==> src/rtl/uart_rx_fifo_if.sv <==
// uart_rx_fifo_if: groups the character, pop, flush and status signals of the
// UART receive FIFO.
//   master : deserializer / register side, which drives writes, pops and clears
//   slave  : the FIFO, which drives the head entry, status flags and fill count
interface uart_rx_fifo_if #(
    parameter int unsigned DATA_WIDTH = 8,
    parameter int unsigned ADDR_WIDTH = 4
);
    logic                  wr_en;
    logic [DATA_WIDTH-1:0] wr_data;
    logic                  wr_parity_err;
    logic                  rd_en;
    logic [DATA_WIDTH-1:0] rd_data;
    logic                  rd_parity_err;
    logic                  fifo_clr;
    logic [1:0]            sticky_clr;
    logic                  rx_full_status;
    logic                  rx_empty_status;
    logic                  parrity_error_status;
    logic                  overrun_status;
    logic [ADDR_WIDTH:0]   fifo_count;

    modport master (
        output wr_en, wr_data, wr_parity_err, rd_en, fifo_clr, sticky_clr,
        input  rd_data, rd_parity_err, rx_full_status, rx_empty_status,
               parrity_error_status, overrun_status, fifo_count
    );

    modport slave (
        input  wr_en, wr_data, wr_parity_err, rd_en, fifo_clr, sticky_clr,
        output rd_data, rd_parity_err, rx_full_status, rx_empty_status,
               parrity_error_status, overrun_status, fifo_count
    );
endinterface

==> src/rtl/uart_rx_fifo.sv <==
// uart_rx_fifo: receive-side character buffer with per-entry parity flag.
// Show-ahead read port, level flags decoded from the registered count, and
// write-1-to-clear sticky parity / overrun flags.
//   clk  : single clock
//   rst  : synchronous, active-high reset
//   bus  : uart_rx_fifo_if.slave (writes, pops, flush, sticky clear, status)
module uart_rx_fifo #(
    parameter int unsigned DATA_WIDTH = 8,
    parameter int unsigned DEPTH      = 16,
    parameter int unsigned ADDR_WIDTH = 4
) (
    input logic           clk,
    input logic           rst,
    uart_rx_fifo_if.slave bus
);
    localparam int unsigned         EntryWidth = DATA_WIDTH + 1;
    localparam logic [ADDR_WIDTH:0] FullCount  = (ADDR_WIDTH + 1)'(DEPTH);

    // Each entry is {parity_err, data}.
    logic [EntryWidth-1:0] mem_q [DEPTH];
    logic [EntryWidth-1:0] head;

    logic [ADDR_WIDTH-1:0] wr_ptr_q, wr_ptr_d;
    logic [ADDR_WIDTH-1:0] rd_ptr_q, rd_ptr_d;
    logic [ADDR_WIDTH:0]   count_q, count_d;
    logic                  par_sticky_q, par_sticky_d;
    logic                  ovr_sticky_q, ovr_sticky_d;

    logic full, empty;
    logic wr_accept, rd_accept, wr_drop;

    assign full  = (count_q == FullCount);
    assign empty = (count_q == '0);

    // Acceptance uses the pre-edge count; a flush suppresses all traffic.
    assign wr_accept = bus.wr_en && !full  && !bus.fifo_clr;
    assign rd_accept = bus.rd_en && !empty && !bus.fifo_clr;
    assign wr_drop   = bus.wr_en && full   && !bus.fifo_clr;

    always_comb begin
        wr_ptr_d = wr_ptr_q;
        rd_ptr_d = rd_ptr_q;
        count_d  = count_q;
        if (bus.fifo_clr) begin
            wr_ptr_d = '0;
            rd_ptr_d = '0;
            count_d  = '0;
        end else begin
            if (wr_accept) wr_ptr_d = wr_ptr_q + ADDR_WIDTH'(1);
            if (rd_accept) rd_ptr_d = rd_ptr_q + ADDR_WIDTH'(1);
            unique case ({wr_accept, rd_accept})
                2'b10:   count_d = count_q + (ADDR_WIDTH + 1)'(1);
                2'b01:   count_d = count_q - (ADDR_WIDTH + 1)'(1);
                default: count_d = count_q;
            endcase
        end
        // Set beats a coincident clear.
        par_sticky_d = (wr_accept && bus.wr_parity_err) ||
                       (par_sticky_q && !bus.sticky_clr[0]);
        ovr_sticky_d = wr_drop || (ovr_sticky_q && !bus.sticky_clr[1]);
    end

    always_ff @(posedge clk) begin
        if (rst) begin
            wr_ptr_q     <= '0;
            rd_ptr_q     <= '0;
            count_q      <= '0;
            par_sticky_q <= 1'b0;
            ovr_sticky_q <= 1'b0;
        end else begin
            wr_ptr_q     <= wr_ptr_d;
            rd_ptr_q     <= rd_ptr_d;
            count_q      <= count_d;
            par_sticky_q <= par_sticky_d;
            ovr_sticky_q <= ovr_sticky_d;
        end
    end

    // Storage is not reset; an empty FIFO masks the head to zero.
    always_ff @(posedge clk) begin
        if (!rst && wr_accept) begin
            mem_q[wr_ptr_q] <= {bus.wr_parity_err, bus.wr_data};
        end
    end

    assign head = mem_q[rd_ptr_q];

    assign bus.rd_data              = empty ? '0 : head[DATA_WIDTH-1:0];
    assign bus.rd_parity_err        = empty ? 1'b0 : head[DATA_WIDTH];
    assign bus.rx_full_status       = full;
    assign bus.rx_empty_status      = empty;
    assign bus.parrity_error_status = par_sticky_q;
    assign bus.overrun_status       = ovr_sticky_q;
    assign bus.fifo_count           = count_q;
endmodule

==> src/flat_wrapper.sv <==
// flat-port wrapper written by rule: the top's interface ports become plain ports
module uart_rx_fifo_flat 
#(
    parameter int unsigned DATA_WIDTH = 8,
    parameter int unsigned DEPTH      = 16,
    parameter int unsigned ADDR_WIDTH = 4
)
  (clk, rst, bus_wr_en, bus_wr_data, bus_wr_parity_err, bus_rd_en, bus_fifo_clr, bus_sticky_clr, bus_rd_data, bus_rd_parity_err, bus_rx_full_status, bus_rx_empty_status, bus_parrity_error_status, bus_overrun_status, bus_fifo_count);
  uart_rx_fifo_if #(.DATA_WIDTH(DATA_WIDTH), .ADDR_WIDTH(ADDR_WIDTH)) bus_i ();
  input logic clk;
  input logic rst;
  input wire logic [$bits(bus_i.wr_en)-1:0] bus_wr_en;
  input wire logic [$bits(bus_i.wr_data)-1:0] bus_wr_data;
  input wire logic [$bits(bus_i.wr_parity_err)-1:0] bus_wr_parity_err;
  input wire logic [$bits(bus_i.rd_en)-1:0] bus_rd_en;
  input wire logic [$bits(bus_i.fifo_clr)-1:0] bus_fifo_clr;
  input wire logic [$bits(bus_i.sticky_clr)-1:0] bus_sticky_clr;
  output wire logic [$bits(bus_i.rd_data)-1:0] bus_rd_data;
  output wire logic [$bits(bus_i.rd_parity_err)-1:0] bus_rd_parity_err;
  output wire logic [$bits(bus_i.rx_full_status)-1:0] bus_rx_full_status;
  output wire logic [$bits(bus_i.rx_empty_status)-1:0] bus_rx_empty_status;
  output wire logic [$bits(bus_i.parrity_error_status)-1:0] bus_parrity_error_status;
  output wire logic [$bits(bus_i.overrun_status)-1:0] bus_overrun_status;
  output wire logic [$bits(bus_i.fifo_count)-1:0] bus_fifo_count;
  assign bus_i.wr_en = bus_wr_en;
  assign bus_i.wr_data = bus_wr_data;
  assign bus_i.wr_parity_err = bus_wr_parity_err;
  assign bus_i.rd_en = bus_rd_en;
  assign bus_i.fifo_clr = bus_fifo_clr;
  assign bus_i.sticky_clr = bus_sticky_clr;
  assign bus_rd_data = bus_i.rd_data;
  assign bus_rd_parity_err = bus_i.rd_parity_err;
  assign bus_rx_full_status = bus_i.rx_full_status;
  assign bus_rx_empty_status = bus_i.rx_empty_status;
  assign bus_parrity_error_status = bus_i.parrity_error_status;
  assign bus_overrun_status = bus_i.overrun_status;
  assign bus_fifo_count = bus_i.fifo_count;
  uart_rx_fifo #(.DATA_WIDTH(DATA_WIDTH), .DEPTH(DEPTH), .ADDR_WIDTH(ADDR_WIDTH)) u_core (.clk(clk), .rst(rst), .bus(bus_i));
endmodule
==> config.mk <==
export PLATFORM = asap7
export DESIGN_NAME = uart_rx_fifo_flat
export DESIGN_NICKNAME = d
export VERILOG_FILES = /design/src/rtl/uart_rx_fifo_if.sv /design/src/rtl/uart_rx_fifo.sv /design/src/flat_wrapper.sv
export SDC_FILE = /design/constraint.sdc
export NUM_CORES = 1
export LEC_CHECK = 0
export BUFFER_PORTS_ARGS = -buffer_cell BUFx4_ASAP7_75t_R
export CORE_ASPECT_RATIO = 1.4
export CORE_MARGIN = 0.5
export CORE_UTILIZATION = 30
export CORNER = BC
export DETAILED_ROUTE_END_ITERATION = 6
export SLEW_MARGIN = 20
export SYNTH_ARGS = -nofsm -noshare
export SYNTH_HDL_FRONTEND = slang
export SYNTH_SLANG_ARGS = --single-unit
==> constraint.sdc <==
# times in ps, capacitances in fF
create_clock -name clk -period 350 [get_ports clk]
set_input_delay 70 -clock clk [delete_from_list [all_inputs] [get_ports clk]]
set_output_delay 70 -clock clk [all_outputs]
set_load 3 [all_outputs]
==> summary.txt, run 1 <==
Status
  – Outcome: finished, final reports clean

Cells and area
  – Finished Core Util: 0.336
  – # fillers: roughly 1800
  – Layout area overhead: 10.9%
  – Share of cells above drive strength 1: 0.228
  – Nets: 917
  – Fin area: approximately 130 µm²
  – Diode count: 0

Timing
  – Final count of pins violating max slew: 0
  – Clock Skew: between 6 and 7 ps
  – Least-Margin Pin Slew: between 100 and 150 ps
  – Crit share post-route: 0.988
  – Final hold vios: 0
  – Crit path time final: between 300 and 400 ps
  – Slew HR: 0.550
  – FMAX: 2.89 GHz
  – Setup TNS Final: 0 ps
  – Setup violators final: 0
  – RSZ-0062 raised after global routing: no
  – Final worst slack: 4.20 ps

Critical path
  – Worst Path Max Fanout: 56
  – Critical path depth: 5
  – Crit-path slowest cell: DFFHQNx3
  – Worst r2r dst: u_core.bus.fifo_count[3]
  – CP Launch Type: flop
  – Worst path required time: 280 ps
  – Crit Path Category: reg -> out
  – Worst Setup EP: bus_rd_data[4]
  – Critical path buffers and inverters: 2
  – Register-to-register setup slack: about 66 ps
  – Critical R2R Launch: u_core.bus.fifo_count[3]
  – Crit. End Element: output port
  – Crit path cell chain: BUFx24, OA211x2, OR3x1, AO33x2, BUFx4
  – CP peak stage delay: approximately 60 ps
  – Worst Path Arrival: roughly 280 ps
  – Top delay family on crit path: compound AO/OA/AOI/OAI gates
  – FF-to-FF path depth: 12

Run
  – Max-cap violation count: 0

CTS
  – H-tree levels: 4
  – Clock latency on the worst-skew pair: 61 ps
  – Clock Tree Buf Depth: 2
  – Num CTS Buffers: 17
  – CTS sink cnt: about 160
  – Root buf cell: BUFx8
  – CTS tree: built
  – Clock-pin slew on the worst setup and hold paths: ~12 ps

Floorplan
  – Die Ht: about 24 µm
  – Row cnt: 85
  – Io pins: 34
  – Die area: 422 µm²
  – Die X-Extent: about 18 µm
  – Core area: around 380 µm²
  – Starting Density: 0.303

Place
  – Number of buffers added on ports: 33
  – Global placement routability congestion: ~0.56
  – Post-DP HPWL: about 1700 µm
  – Pre-CTS WS: roughly 60 ps
  – Area after DPL: 118 µm²

Drt
  – Drt wl/cell: 2.40 µm
  – DRT iter0 DRCs: ~200
  – Total routed wirelength: approximately 2600 µm
  – Wire length on M4: approximately 180 µm
  – Wl on M2: between 1000 and 1500 µm
  – DRC Markers: 0
  – M3 wire length: 1350 µm
  – Drt via density: between 7 and 8
  – Initial DRT Pass Iterations: 3
  – DRT antenna net count: 0
  – Vias: 7727

Yosys
  – Post-Synthesis Cells: 911
  – Mapped Avg Cell Area: 0.126 µm²
  – Async set-reset flop share out of synthesis: 0
  – Syn nets: 929
  – Synth warn: 1
  – Top post-synthesis cells by count: 163 x DFFHQNx1, 134 x NAND2x1, 93 x AO21x1
  – Post-synthesis cell type count: 36
  – Mapped Area: approximately 110 µm²
  – Top cells by area, synth: DFFHQNx1 41%, NAND2x1 10%, OA211x2 7.5%
  – Number of synthesized register bits: between 150 and 200
  – Area leader, netlist: DFFHQNx1
  – Ys flop type: DFFHQNx1
  – Post-synth top area share: 0.415
  – Cell with the most instances after synthesis: DFFHQNx1
  – Sequential share of the synthesized area: 0.415

Worst hold path
  – Hold Path Class: in -> reg
  – Worst Hold Path Cells: 3

Global routing
  – GRT Util Overall: 0.0754
  – Grt ovf: 0
  – First-pass GRT wire length: slightly below 4000 µm
  – Largest net degree at the start of global routing: between 50 and 60
  – Vias in the first global route: slightly below 7000

Power and ir drop
  – Leakage power: 91.0 nW
  – Cell area power density: 15200 nW/µm²
  – Peak VDD IR: about 9.2 mV
[worst min-delay path by stage]
stage | end | slack, ps | startpoint
4_1_cts | u_core.bus.overrun_status | 31 | bus_sticky_clr[1]
6_report | u_core.bus.overrun_status | 33 | bus_sticky_clr[1]
5_1_grt | u_core.bus.overrun_status | 30 | bus_sticky_clr[1]
3_3_place_gp | u_core.mem_q[10][2] | 35 | u_core.mem_q[10][2]
2_1_floorplan | u_core.mem_q[14][7] | 34 | u_core.mem_q[14][7]
3_5_place_dp | u_core.mem_q[10][5] | 35 | u_core.mem_q[10][5]
[area by class of cell]
class | count | area, µm² | share of cell area
multi-input combinational | 564 | 55.5 | 0.437
sequential | 163 | 47.6 | 0.374
clock buffer | 24 | 7.64 | 0.0601
timing repair buffer | 59 | 6.37 | 0.0502
tap | 170 | 4.96 | 0.0390
inverter | 94 | 4.20 | 0.0331
clock inverter | 8 | 0.831 | 0.00654
[placed cells by master (no fill, tap or decap), types with 4 or more instances in the layout]
cell type,n
BUFx16f,16
AND2x2,9
INVx1,90
AO21x1,93
OA211x2,74
BUFx3,20
OR3x1,45
NOR2x1,58
OR4x1,4
AND3x1,11
INVx5,4
BUFx24,5
AND4x1,46
AO33x2,9
DFFHQNx1,162
BUFx4,33
OAI21x1,49
OA21x2,10
NAND2x1,134
[flip-flops by register name, summed over array words and instances, names as in the netlist, named ones only]
name                             cells
u_core.bus.fifo_count                5
u_core.bus.overrun_status            1
u_core.bus.parrity_error_status      1
u_core.mem_q                       144
u_core.rd_ptr_q                      4
u_core.wr_ptr_q                      4
[where the power goes]
part | switching [mW] | internal [mW]
clock | 0.342 | 0.651
combinational | 0.0813 | 0.0905
sequential | 0.0240 | 0.745
total | 0.447 | 1.49
[per-stage QoR]
step / hold WS, ps / power [mW] / instances
floorplan: 34.1 / 0.929 / 911
finish: 33.1 / 1.93 / 1082
detailed placement: 35.1 / 0.964 / 1046
global placement: 34.8 / 0.963 / 1046
global route: 30.0 / 1.97 / 1082
CTS: 30.9 / 1.94 / 1081
[per-layer routing]
| metal | share of wire | GRT usage | up-vias |
|---|---|---|---|
| M3 | 0.52 | 0.156 | 321 |
| M7 | 0 | 0 | - |
| M5 | 0.010 | 0.0150 | 0 |
| M2 | 0.40 | 0.177 | 4342 |
| M6 | 0 | 0 | 0 |
| M4 | 0.068 | 0.0176 | 25 |
| M1 | - | - | 3039 |
[cell families (layout without fill, tap and decap cells)]
kind of cell / Yosys count / after routing / share of synthesized area
AO/OA/AOI/OAI: 241 / 241 / 0.223
adder cells (fa/ha/maj): 2 / 2 / 0.00356
XOR/XNOR: 5 / 5 / 0.00725
buffers and inverters: 184 / 185 / 0.101
flip-flops: 163 / 163 / 0.415
AND/OR/NAND/NOR: 316 / 316 / 0.250
[worst min-delay path: stages]
cell and delay, ps:
BUFx4 15, NOR2x1 6, OA21x2 16
[timing repair]
item	in CTS	in global routing
hold buffers	0	0
resized for setup	0	4
setup endpoints to repair	5	9
gates cloned	0	0
pin swaps	0	4
setup buffers	3	1
Note: power is estimated with default switching activity, not from simulation.
==> inputs of run 2 (changes only) <==
--- a/config.mk
+++ b/config.mk
@@ -8,7 +8,7 @@
 export BUFFER_PORTS_ARGS = -buffer_cell BUFx4_ASAP7_75t_R
 export CORE_ASPECT_RATIO = 1.4
 export CORE_MARGIN = 0.5
-export CORE_UTILIZATION = 30
+export CORE_UTILIZATION = 45
 export CORNER = BC
 export DETAILED_ROUTE_END_ITERATION = 6
 export SLEW_MARGIN = 20
==> run 2 against run 1 <==
  * Final cell count is 2.5% lower
  * Critical path depth increased by 2
  * Die area is 32% lower
  * Count of clock-buffer cells in the layout fell by 4
  * Wire length fell by 2.6%
  * Total power fell by 14%
  * Largest cell class unchanged
  * Sequential cell count did not move
  * Non-clock buffer count is 5 higher
  * Sequential share of layout area grew 0.71 points
  * Maximum frequency increased by 1.0%
  * Utilization rose by 16 points
==> summary.txt, run 2 (same netlist as run 1, synthesis figures left out) <==
Status
  – Outcome: finished, final reports clean

Global routing
  – First-pass GRT wire length: 3770 µm
  – Largest net degree at the start of global routing: 49
  – Grt ovf: 0
  – GRT Util Overall: 0.107
  – Vias in the first global route: between 7000 and 8000

Timing
  – Setup violators final: 0
  – Least-Margin Pin Slew: between 100 and 150 ps
  – Setup TNS Final: 0 ps
  – Final count of pins violating max slew: 0
  – FMAX: 2.92 GHz
  – Worst hold slack: about 29 ps
  – RSZ-0062 raised after global routing: no
  – Clock Skew: around 4.4 ps
  – Final hold vios: 0
  – Slew HR: 0.584
  – Crit share post-route: 0.978
  – Crit path time final: between 300 and 400 ps

Floorplan
  – Die Ht: between 15 and 20 µm
  – Die area: ~290 µm²
  – Row cnt: just under 70
  – Starting Density: 0.459
  – Core area: roughly 250 µm²
  – Io pins: 34
  – Die X-Extent: around 14 µm

Critical path
  – FF-to-FF path depth: 12
  – Crit Path Category: reg -> out
  – Worst r2r dst: u_core.bus.fifo_count[3]
  – CP Launch Type: flop
  – Worst path required time: 280 ps
  – Worst Path Arrival: ~270 ps
  – Register-to-register setup slack: approximately 73 ps
  – Crit. End Element: output port
  – Critical R2R Launch: u_core.bus.fifo_count[3]
  – Worst Path Max Fanout: 28

Cells and area
  – Finished Core Util: 0.500
  – Largest register FFs: 144
  – Diode count: 0
  – Most frequent cells in the layout: 161 x DFFHQNx1, 134 x NAND2x1, 93 x AO21x1
  – Share of cells above drive strength 1: 0.233
  – Commonest non-fill, non-tap cell in the layout: DFFHQNx1
  – Register Area: between 40 and 50 µm²
  – Nets: just over 900
  – # fillers: about 1300
  – Largest reg by FF count: u_core.mem_q
  – Fin area: around 120 µm²
  – Multi-input gate area: 55.5 µm²
  – Layout area overhead: 8.86%

Drt
  – DRC Markers: 0
  – Total routed wirelength: ~2500 µm
  – DRT antenna net count: 0
  – Vias: approximately 7900
  – Initial DRT Pass Iterations: 4
  – Drt wl/cell: ~2.4 µm
  – DRT iter0 DRCs: 212
  – Drt via density: between 7 and 8

Place
  – Post-DP HPWL: around 1700 µm
  – Number of buffers added on ports: 33
  – Global placement routability congestion: between 0.5 and 0.6
  – Area after DPL: ~120 µm²

Power and ir drop
  – Cell area power density: about 13000 nW/µm²
  – Leakage power: ~89 nW
  – Peak VDD IR: approximately 3.4 mV

CTS
  – Clock latency on the worst-skew pair: 64 ps
  – Num CTS Buffers: 17
  – Clock-pin slew on the worst setup and hold paths: 16 ps
  – Root buf cell: BUFx4
  – CTS Hold Bufs: 0
  – H-tree levels: 4
  – Clock Tree Buf Depth: 2
  – CTS sink cnt: roughly 160
  – CTS tree: built

Worst hold path
  – Min-delay src: bus_sticky_clr[1]
  – Worst Hold Path Cells: 3
  – Worst Hold End: u_core.bus.overrun_status
  – Hold Path Class: in -> reg

Run
  – Max-cap violation count: 0
[run 2: final cells by class]
type,instances,share of cell area
clock buffers,20,0.0375
clock inverters,12,0.0137
flip-flops and latches,163,0.382
repair buffers,64,0.0564
multi-input cells,564,0.445
inverters,94,0.0338
well taps,138,0.0323
[run 2: per-stage QoR]
step / worst slack [ps] / instances / total power [mW]
after global routing: 0.351 / 1055 / 1.70
after CTS: -0.986 / 1048 / 1.67
after global placement: 58.9 / 1015 / 0.960
after floorplan: 65.0 / 911 / 0.929
after detailed placement: 57.8 / 1015 / 0.961
final: 7.70 / 1055 / 1.67
[run 2: worst max-delay path by stage]
stage                              from                        to  slack (ps)  cells past startpoint
6_report                           flop            bus_rd_data[6]           8                      7
4_1_cts                            flop         bus_rd_parity_err          -1                      6
5_1_grt                            flop            bus_rd_data[6]         0.4                      7
3_3_place_gp                       flop         bus_rd_parity_err          59                      5
3_5_place_dp                       flop         bus_rd_parity_err          58                      5
2_1_floorplan  u_core.bus.fifo_count[3]  u_core.bus.fifo_count[3]          65                     13
[run 2: metal layers]
metal / up-vias / wire length, µm / share of wire / global-route usage
M1: 3049 / - / - / -
M2: 4373 / 980 / 0.39 / 0.239
M3: 414 / 1340 / 0.53 / 0.234
M4: 29 / 177 / 0.070 / 0.0212
M5: 0 / 30 / 0.012 / 0.0226
M6: 0 / 0 / 0 / 0
M7: - / 0 / 0 / 0
[run 2: repair_timing]
item / CTS / global route
gates cloned: 0 / 2
setup endpoints to repair: 9 / 9
gates resized for setup: 2 / 13
pin swaps: 0 / 1
setup buffers: 1 / 5
[run 2: critical path, cell delays in order (launching register included)]
cell      delay, ps
DFFHQNx3         49
BUFx3            19
BUFx12f          18
NAND2x1           8
OA211x2          27
OR3x1            26
AO33x2           32
BUFx4            21
[run 2: where the power goes]
part           internal (mW)  leakage [nW]  switching (mW)
clock                  0.412          5.62           0.317
combinational         0.0902          60.7          0.0804
sequential             0.743          23.1          0.0238
total                   1.25          89.4           0.421
==> inputs of run 3 (changes only) <==
--- a/config.mk
+++ b/config.mk
@@ -5,6 +5,7 @@
 export SDC_FILE = /design/constraint.sdc
 export NUM_CORES = 1
 export LEC_CHECK = 0
+export ABC_AREA = 1
 export BUFFER_PORTS_ARGS = -buffer_cell BUFx4_ASAP7_75t_R
 export CORE_ASPECT_RATIO = 1.4
 export CORE_MARGIN = 0.5
==> run 3 against run 2 <==
  * Via count fell by 4.1%
  * Wire length shrank 11%
  * Worst hold slack got worse by 11 ps
  * Combinational power barely moved
  * Critical path type unchanged
  * Setup slack gained 0.23 ps
  * Critical path depth is 1 higher
  * Sequential cell count is the same
==> summary.txt, run 3 <==
Status
  – Outcome: finished, final reports clean

Cells and area
  – Diode count: 0
  – Nets: around 1000
  – Commonest non-fill, non-tap cell in the layout: OAI21x1
  – Final non-filler cell total: about 1200
  – Layout area overhead: 5.76%
  – Most frequent cells in the layout: 235 x OAI21x1, 175 x INVx1, 161 x DFFHQNx1
  – Share of cells above drive strength 1: 0.136
  – Largest register FFs: ~140
  – Largest reg by FF count: u_core.mem_q

Worst hold path
  – Min-delay src: bus_sticky_clr[0]
  – Worst Hold Path Cells: 2
  – Hold Path Class: in -> reg
  – Worst Hold End: u_core.bus.parrity_error_status

Drt
  – M3 wire length: around 1200 µm
  – Total routed wirelength: 2260 µm
  – DRT antenna net count: 0
  – Initial DRT Pass Iterations: 2
  – DRT iter0 DRCs: a little over 90
  – Wire length on M4: between 70 and 80 µm
  – Wl on M2: around 940 µm
  – Vias: between 7000 and 8000
  – Drt via density: 6.51
  – DRC Markers: 0
  – Drt wl/cell: between 1.5 and 2 µm

Timing
  – Worst hold slack: roughly 18 ps
  – Least-Margin Pin Slew: 171 ps
  – Clock Skew: approximately 3 ps
  – Final count of pins violating max slew: 0
  – FMAX: 2.92 GHz
  – RSZ-0062 raised after global routing: no
  – Crit share post-route: 0.977
  – Slew HR: 0.466
  – Setup TNS Final: 0 ps
  – Crit path time final: approximately 340 ps
  – Final hold vios: 0
  – Setup violators final: 0

Yosys
  – Mapped Avg Cell Area: roughly 0.13 µm²
  – Syn nets: a little over 1000
  – Ys flop type: DFFHQNx1
  – Top post-synthesis cells by count: 235 x OAI21x1, 176 x INVx1, 163 x DFFHQNx1
  – Top cells by area, synth: DFFHQNx1 38%, OAI21x1 22%, NAND2x1 9.8%
  – Sequential share of the synthesized area: 0.375
  – Async set-reset flop share out of synthesis: 0
  – Mapped Area: ~130 µm²
  – Post-synth top area share: 0.375
  – Area leader, netlist: DFFHQNx1
  – Synth warn: 1
  – Post-synthesis cell type count: 25
  – Post-Synthesis Cells: just under 1000
  – Cell with the most instances after synthesis: OAI21x1
  – Number of synthesized register bits: roughly 160

Floorplan
  – Die area: 317 µm²
  – Starting Density: 0.456
  – Row cnt: 73
  – Die X-Extent: roughly 15 µm
  – Die Ht: between 20 and 25 µm
  – Core area: approximately 280 µm²
  – Io pins: 34

Critical path
  – Crit path cell chain: INVx5, BUFx24, OAI21x1, AO21x1, AOI21x1, OAI21x1, AOI21x1, BUFx4
  – Critical path buffers and inverters: 3
  – Crit Path Category: reg -> out
  – Crit. End Element: output port
  – Critical R2R Launch: u_core.bus.fifo_count[4]
  – Crit-path slowest cell: DFFHQNx2
  – Top delay family on crit path: compound AO/OA/AOI/OAI gates
  – Worst r2r dst: u_core.bus.fifo_count[3]
  – Worst Path Arrival: about 270 ps
  – Worst path required time: roughly 280 ps
  – CP peak stage delay: between 40 and 50 ps
  – CP Launch Type: flop
  – Register-to-register setup slack: 61 ps
  – Worst Path Max Fanout: 47
  – FF-to-FF path depth: 10

Power and ir drop
  – Clock power frac: 0.403
  – Pint: about 1.2 mW
  – Cell area power density: ~11000 nW/µm²
  – Gate power share: 0.111
  – Reg power frac: 0.486
  – Switch Pwr: 371 µW
  – Leakage power: 85.6 nW
  – Peak VDD IR: about 3.7 mV
  – Total Power: roughly 1.5 mW
  – Switching Fraction: 0.244

Global routing
  – GRT Util Overall: 0.0918
  – First-pass GRT wire length: ~3600 µm
  – Grt ovf: 0
  – Vias in the first global route: roughly 7000
  – Largest net degree at the start of global routing: 48

CTS
  – Clock latency on the worst-skew pair: approximately 63 ps
  – CTS sink cnt: about 160
  – Root buf cell: BUFx4
  – CTS Hold Bufs: 0
  – CTS tree: built
  – Num CTS Buffers: 17
  – H-tree levels: 4
  – Clock Tree Buf Depth: 2
  – Clock-pin slew on the worst setup and hold paths: 11 ps

Run
  – Max-cap violation count: 0

Place
  – Global placement routability congestion: between 0.5 and 0.6
  – Placed Instances: roughly 1100
  – Number of buffers added on ports: 33
  – Post-DP HPWL: 1490 µm
[run 3: cells by family (layout without fill, tap and decap cells)]
family / Yosys count / after routing / synth area share
AND/OR/NAND/NOR: 213 / 213 / 0.166
AO/OA/AOI/OAI: 378 / 378 / 0.335
flip-flops: 163 / 163 / 0.375
adder cells (fa/ha/maj): 2 / 2 / 0.00322
XOR/XNOR: 2 / 2 / 0.00253
buffers and inverters: 231 / 255 / 0.118
[run 3: metal layers]
| metal | up-vias | track usage | share of wire |
|---|---|---|---|
| M6 | 0 | 0 | 0 |
| M7 | - | 0 | 0 |
| M3 | 156 | 0.198 | 0.53 |
| M5 | 0 | 0.0243 | 0.017 |
| M2 | 4203 | 0.203 | 0.42 |
| M4 | 33 | 0.0192 | 0.033 |
| M1 | 3150 | - | - |
[run 3: worst max-delay path by stage]
| stage | from | endpoint | depth (start not counted) |
|---|---|---|---|
| floorplan | bus_fifo_clr | u_core.bus.fifo_count[3] | 13 |
| global placement | bus_fifo_clr | u_core.bus.fifo_count[3] | 14 |
| detailed placement | bus_fifo_clr | u_core.bus.fifo_count[3] | 14 |
| CTS | flop | bus_rd_data[5] | 9 |
| global route | flop | bus_rd_data[5] | 8 |
| finish | flop | bus_rd_data[4] | 8 |
[run 3: what timing repair did]
action / 4_1_cts / 5_1_grt
gates cloned: 0 / 1
resized for setup: 2 / 2
setup buffers: 0 / 3
setup endpoints to repair: 3 / 8
[run 3: worst register-to-register path: stages, from the launching register on]
cell and delay [ps]:
DFFHQNx1 65, AOI21x1 37, NAND2x1 28, INVx1 23, FAx1 26, INVx1 14
FAx1 20, XOR2x2 32, AND2x2 16, NOR2x1 8, AOI21x1 9
[run 3: metrics by stage]
stage | worst slack, ps | area [µm²] | utilization
2_1_floorplan | 51.9 | 127 | -
3_3_place_gp | 33.7 | 129 | 0.463
3_5_place_dp | 30.6 | 129 | 0.463
4_1_cts | 0.174 | 134 | 0.481
5_1_grt | 1.48 | 134 | 0.483
6_report | 7.93 | 134 | 0.483
[run 3: power by group through the flow]
| stage | logic [mW] | clock network [mW] | registers [mW] |
|---|---|---|---|
| floorplan | 0.140 | 0 | 0.761 |
| global placement | 0.169 | 0 | 0.762 |
| detailed placement | 0.169 | 0 | 0.762 |
| CTS | 0.170 | 0.626 | 0.741 |
| global route | 0.178 | 0.647 | 0.740 |
| finish | 0.169 | 0.615 | 0.740 |
[run 3: cell type report]
cell class	instances	area [µm²]
clock buffers	27	4.59
repair buffers	47	5.29
multi-input cells	595	64.2
clock inverters	3	0.219
well taps	146	4.26
flip-flops and latches	163	47.6
inverters	177	7.86
repair inverters	1	0.0583
fillers	1513	144
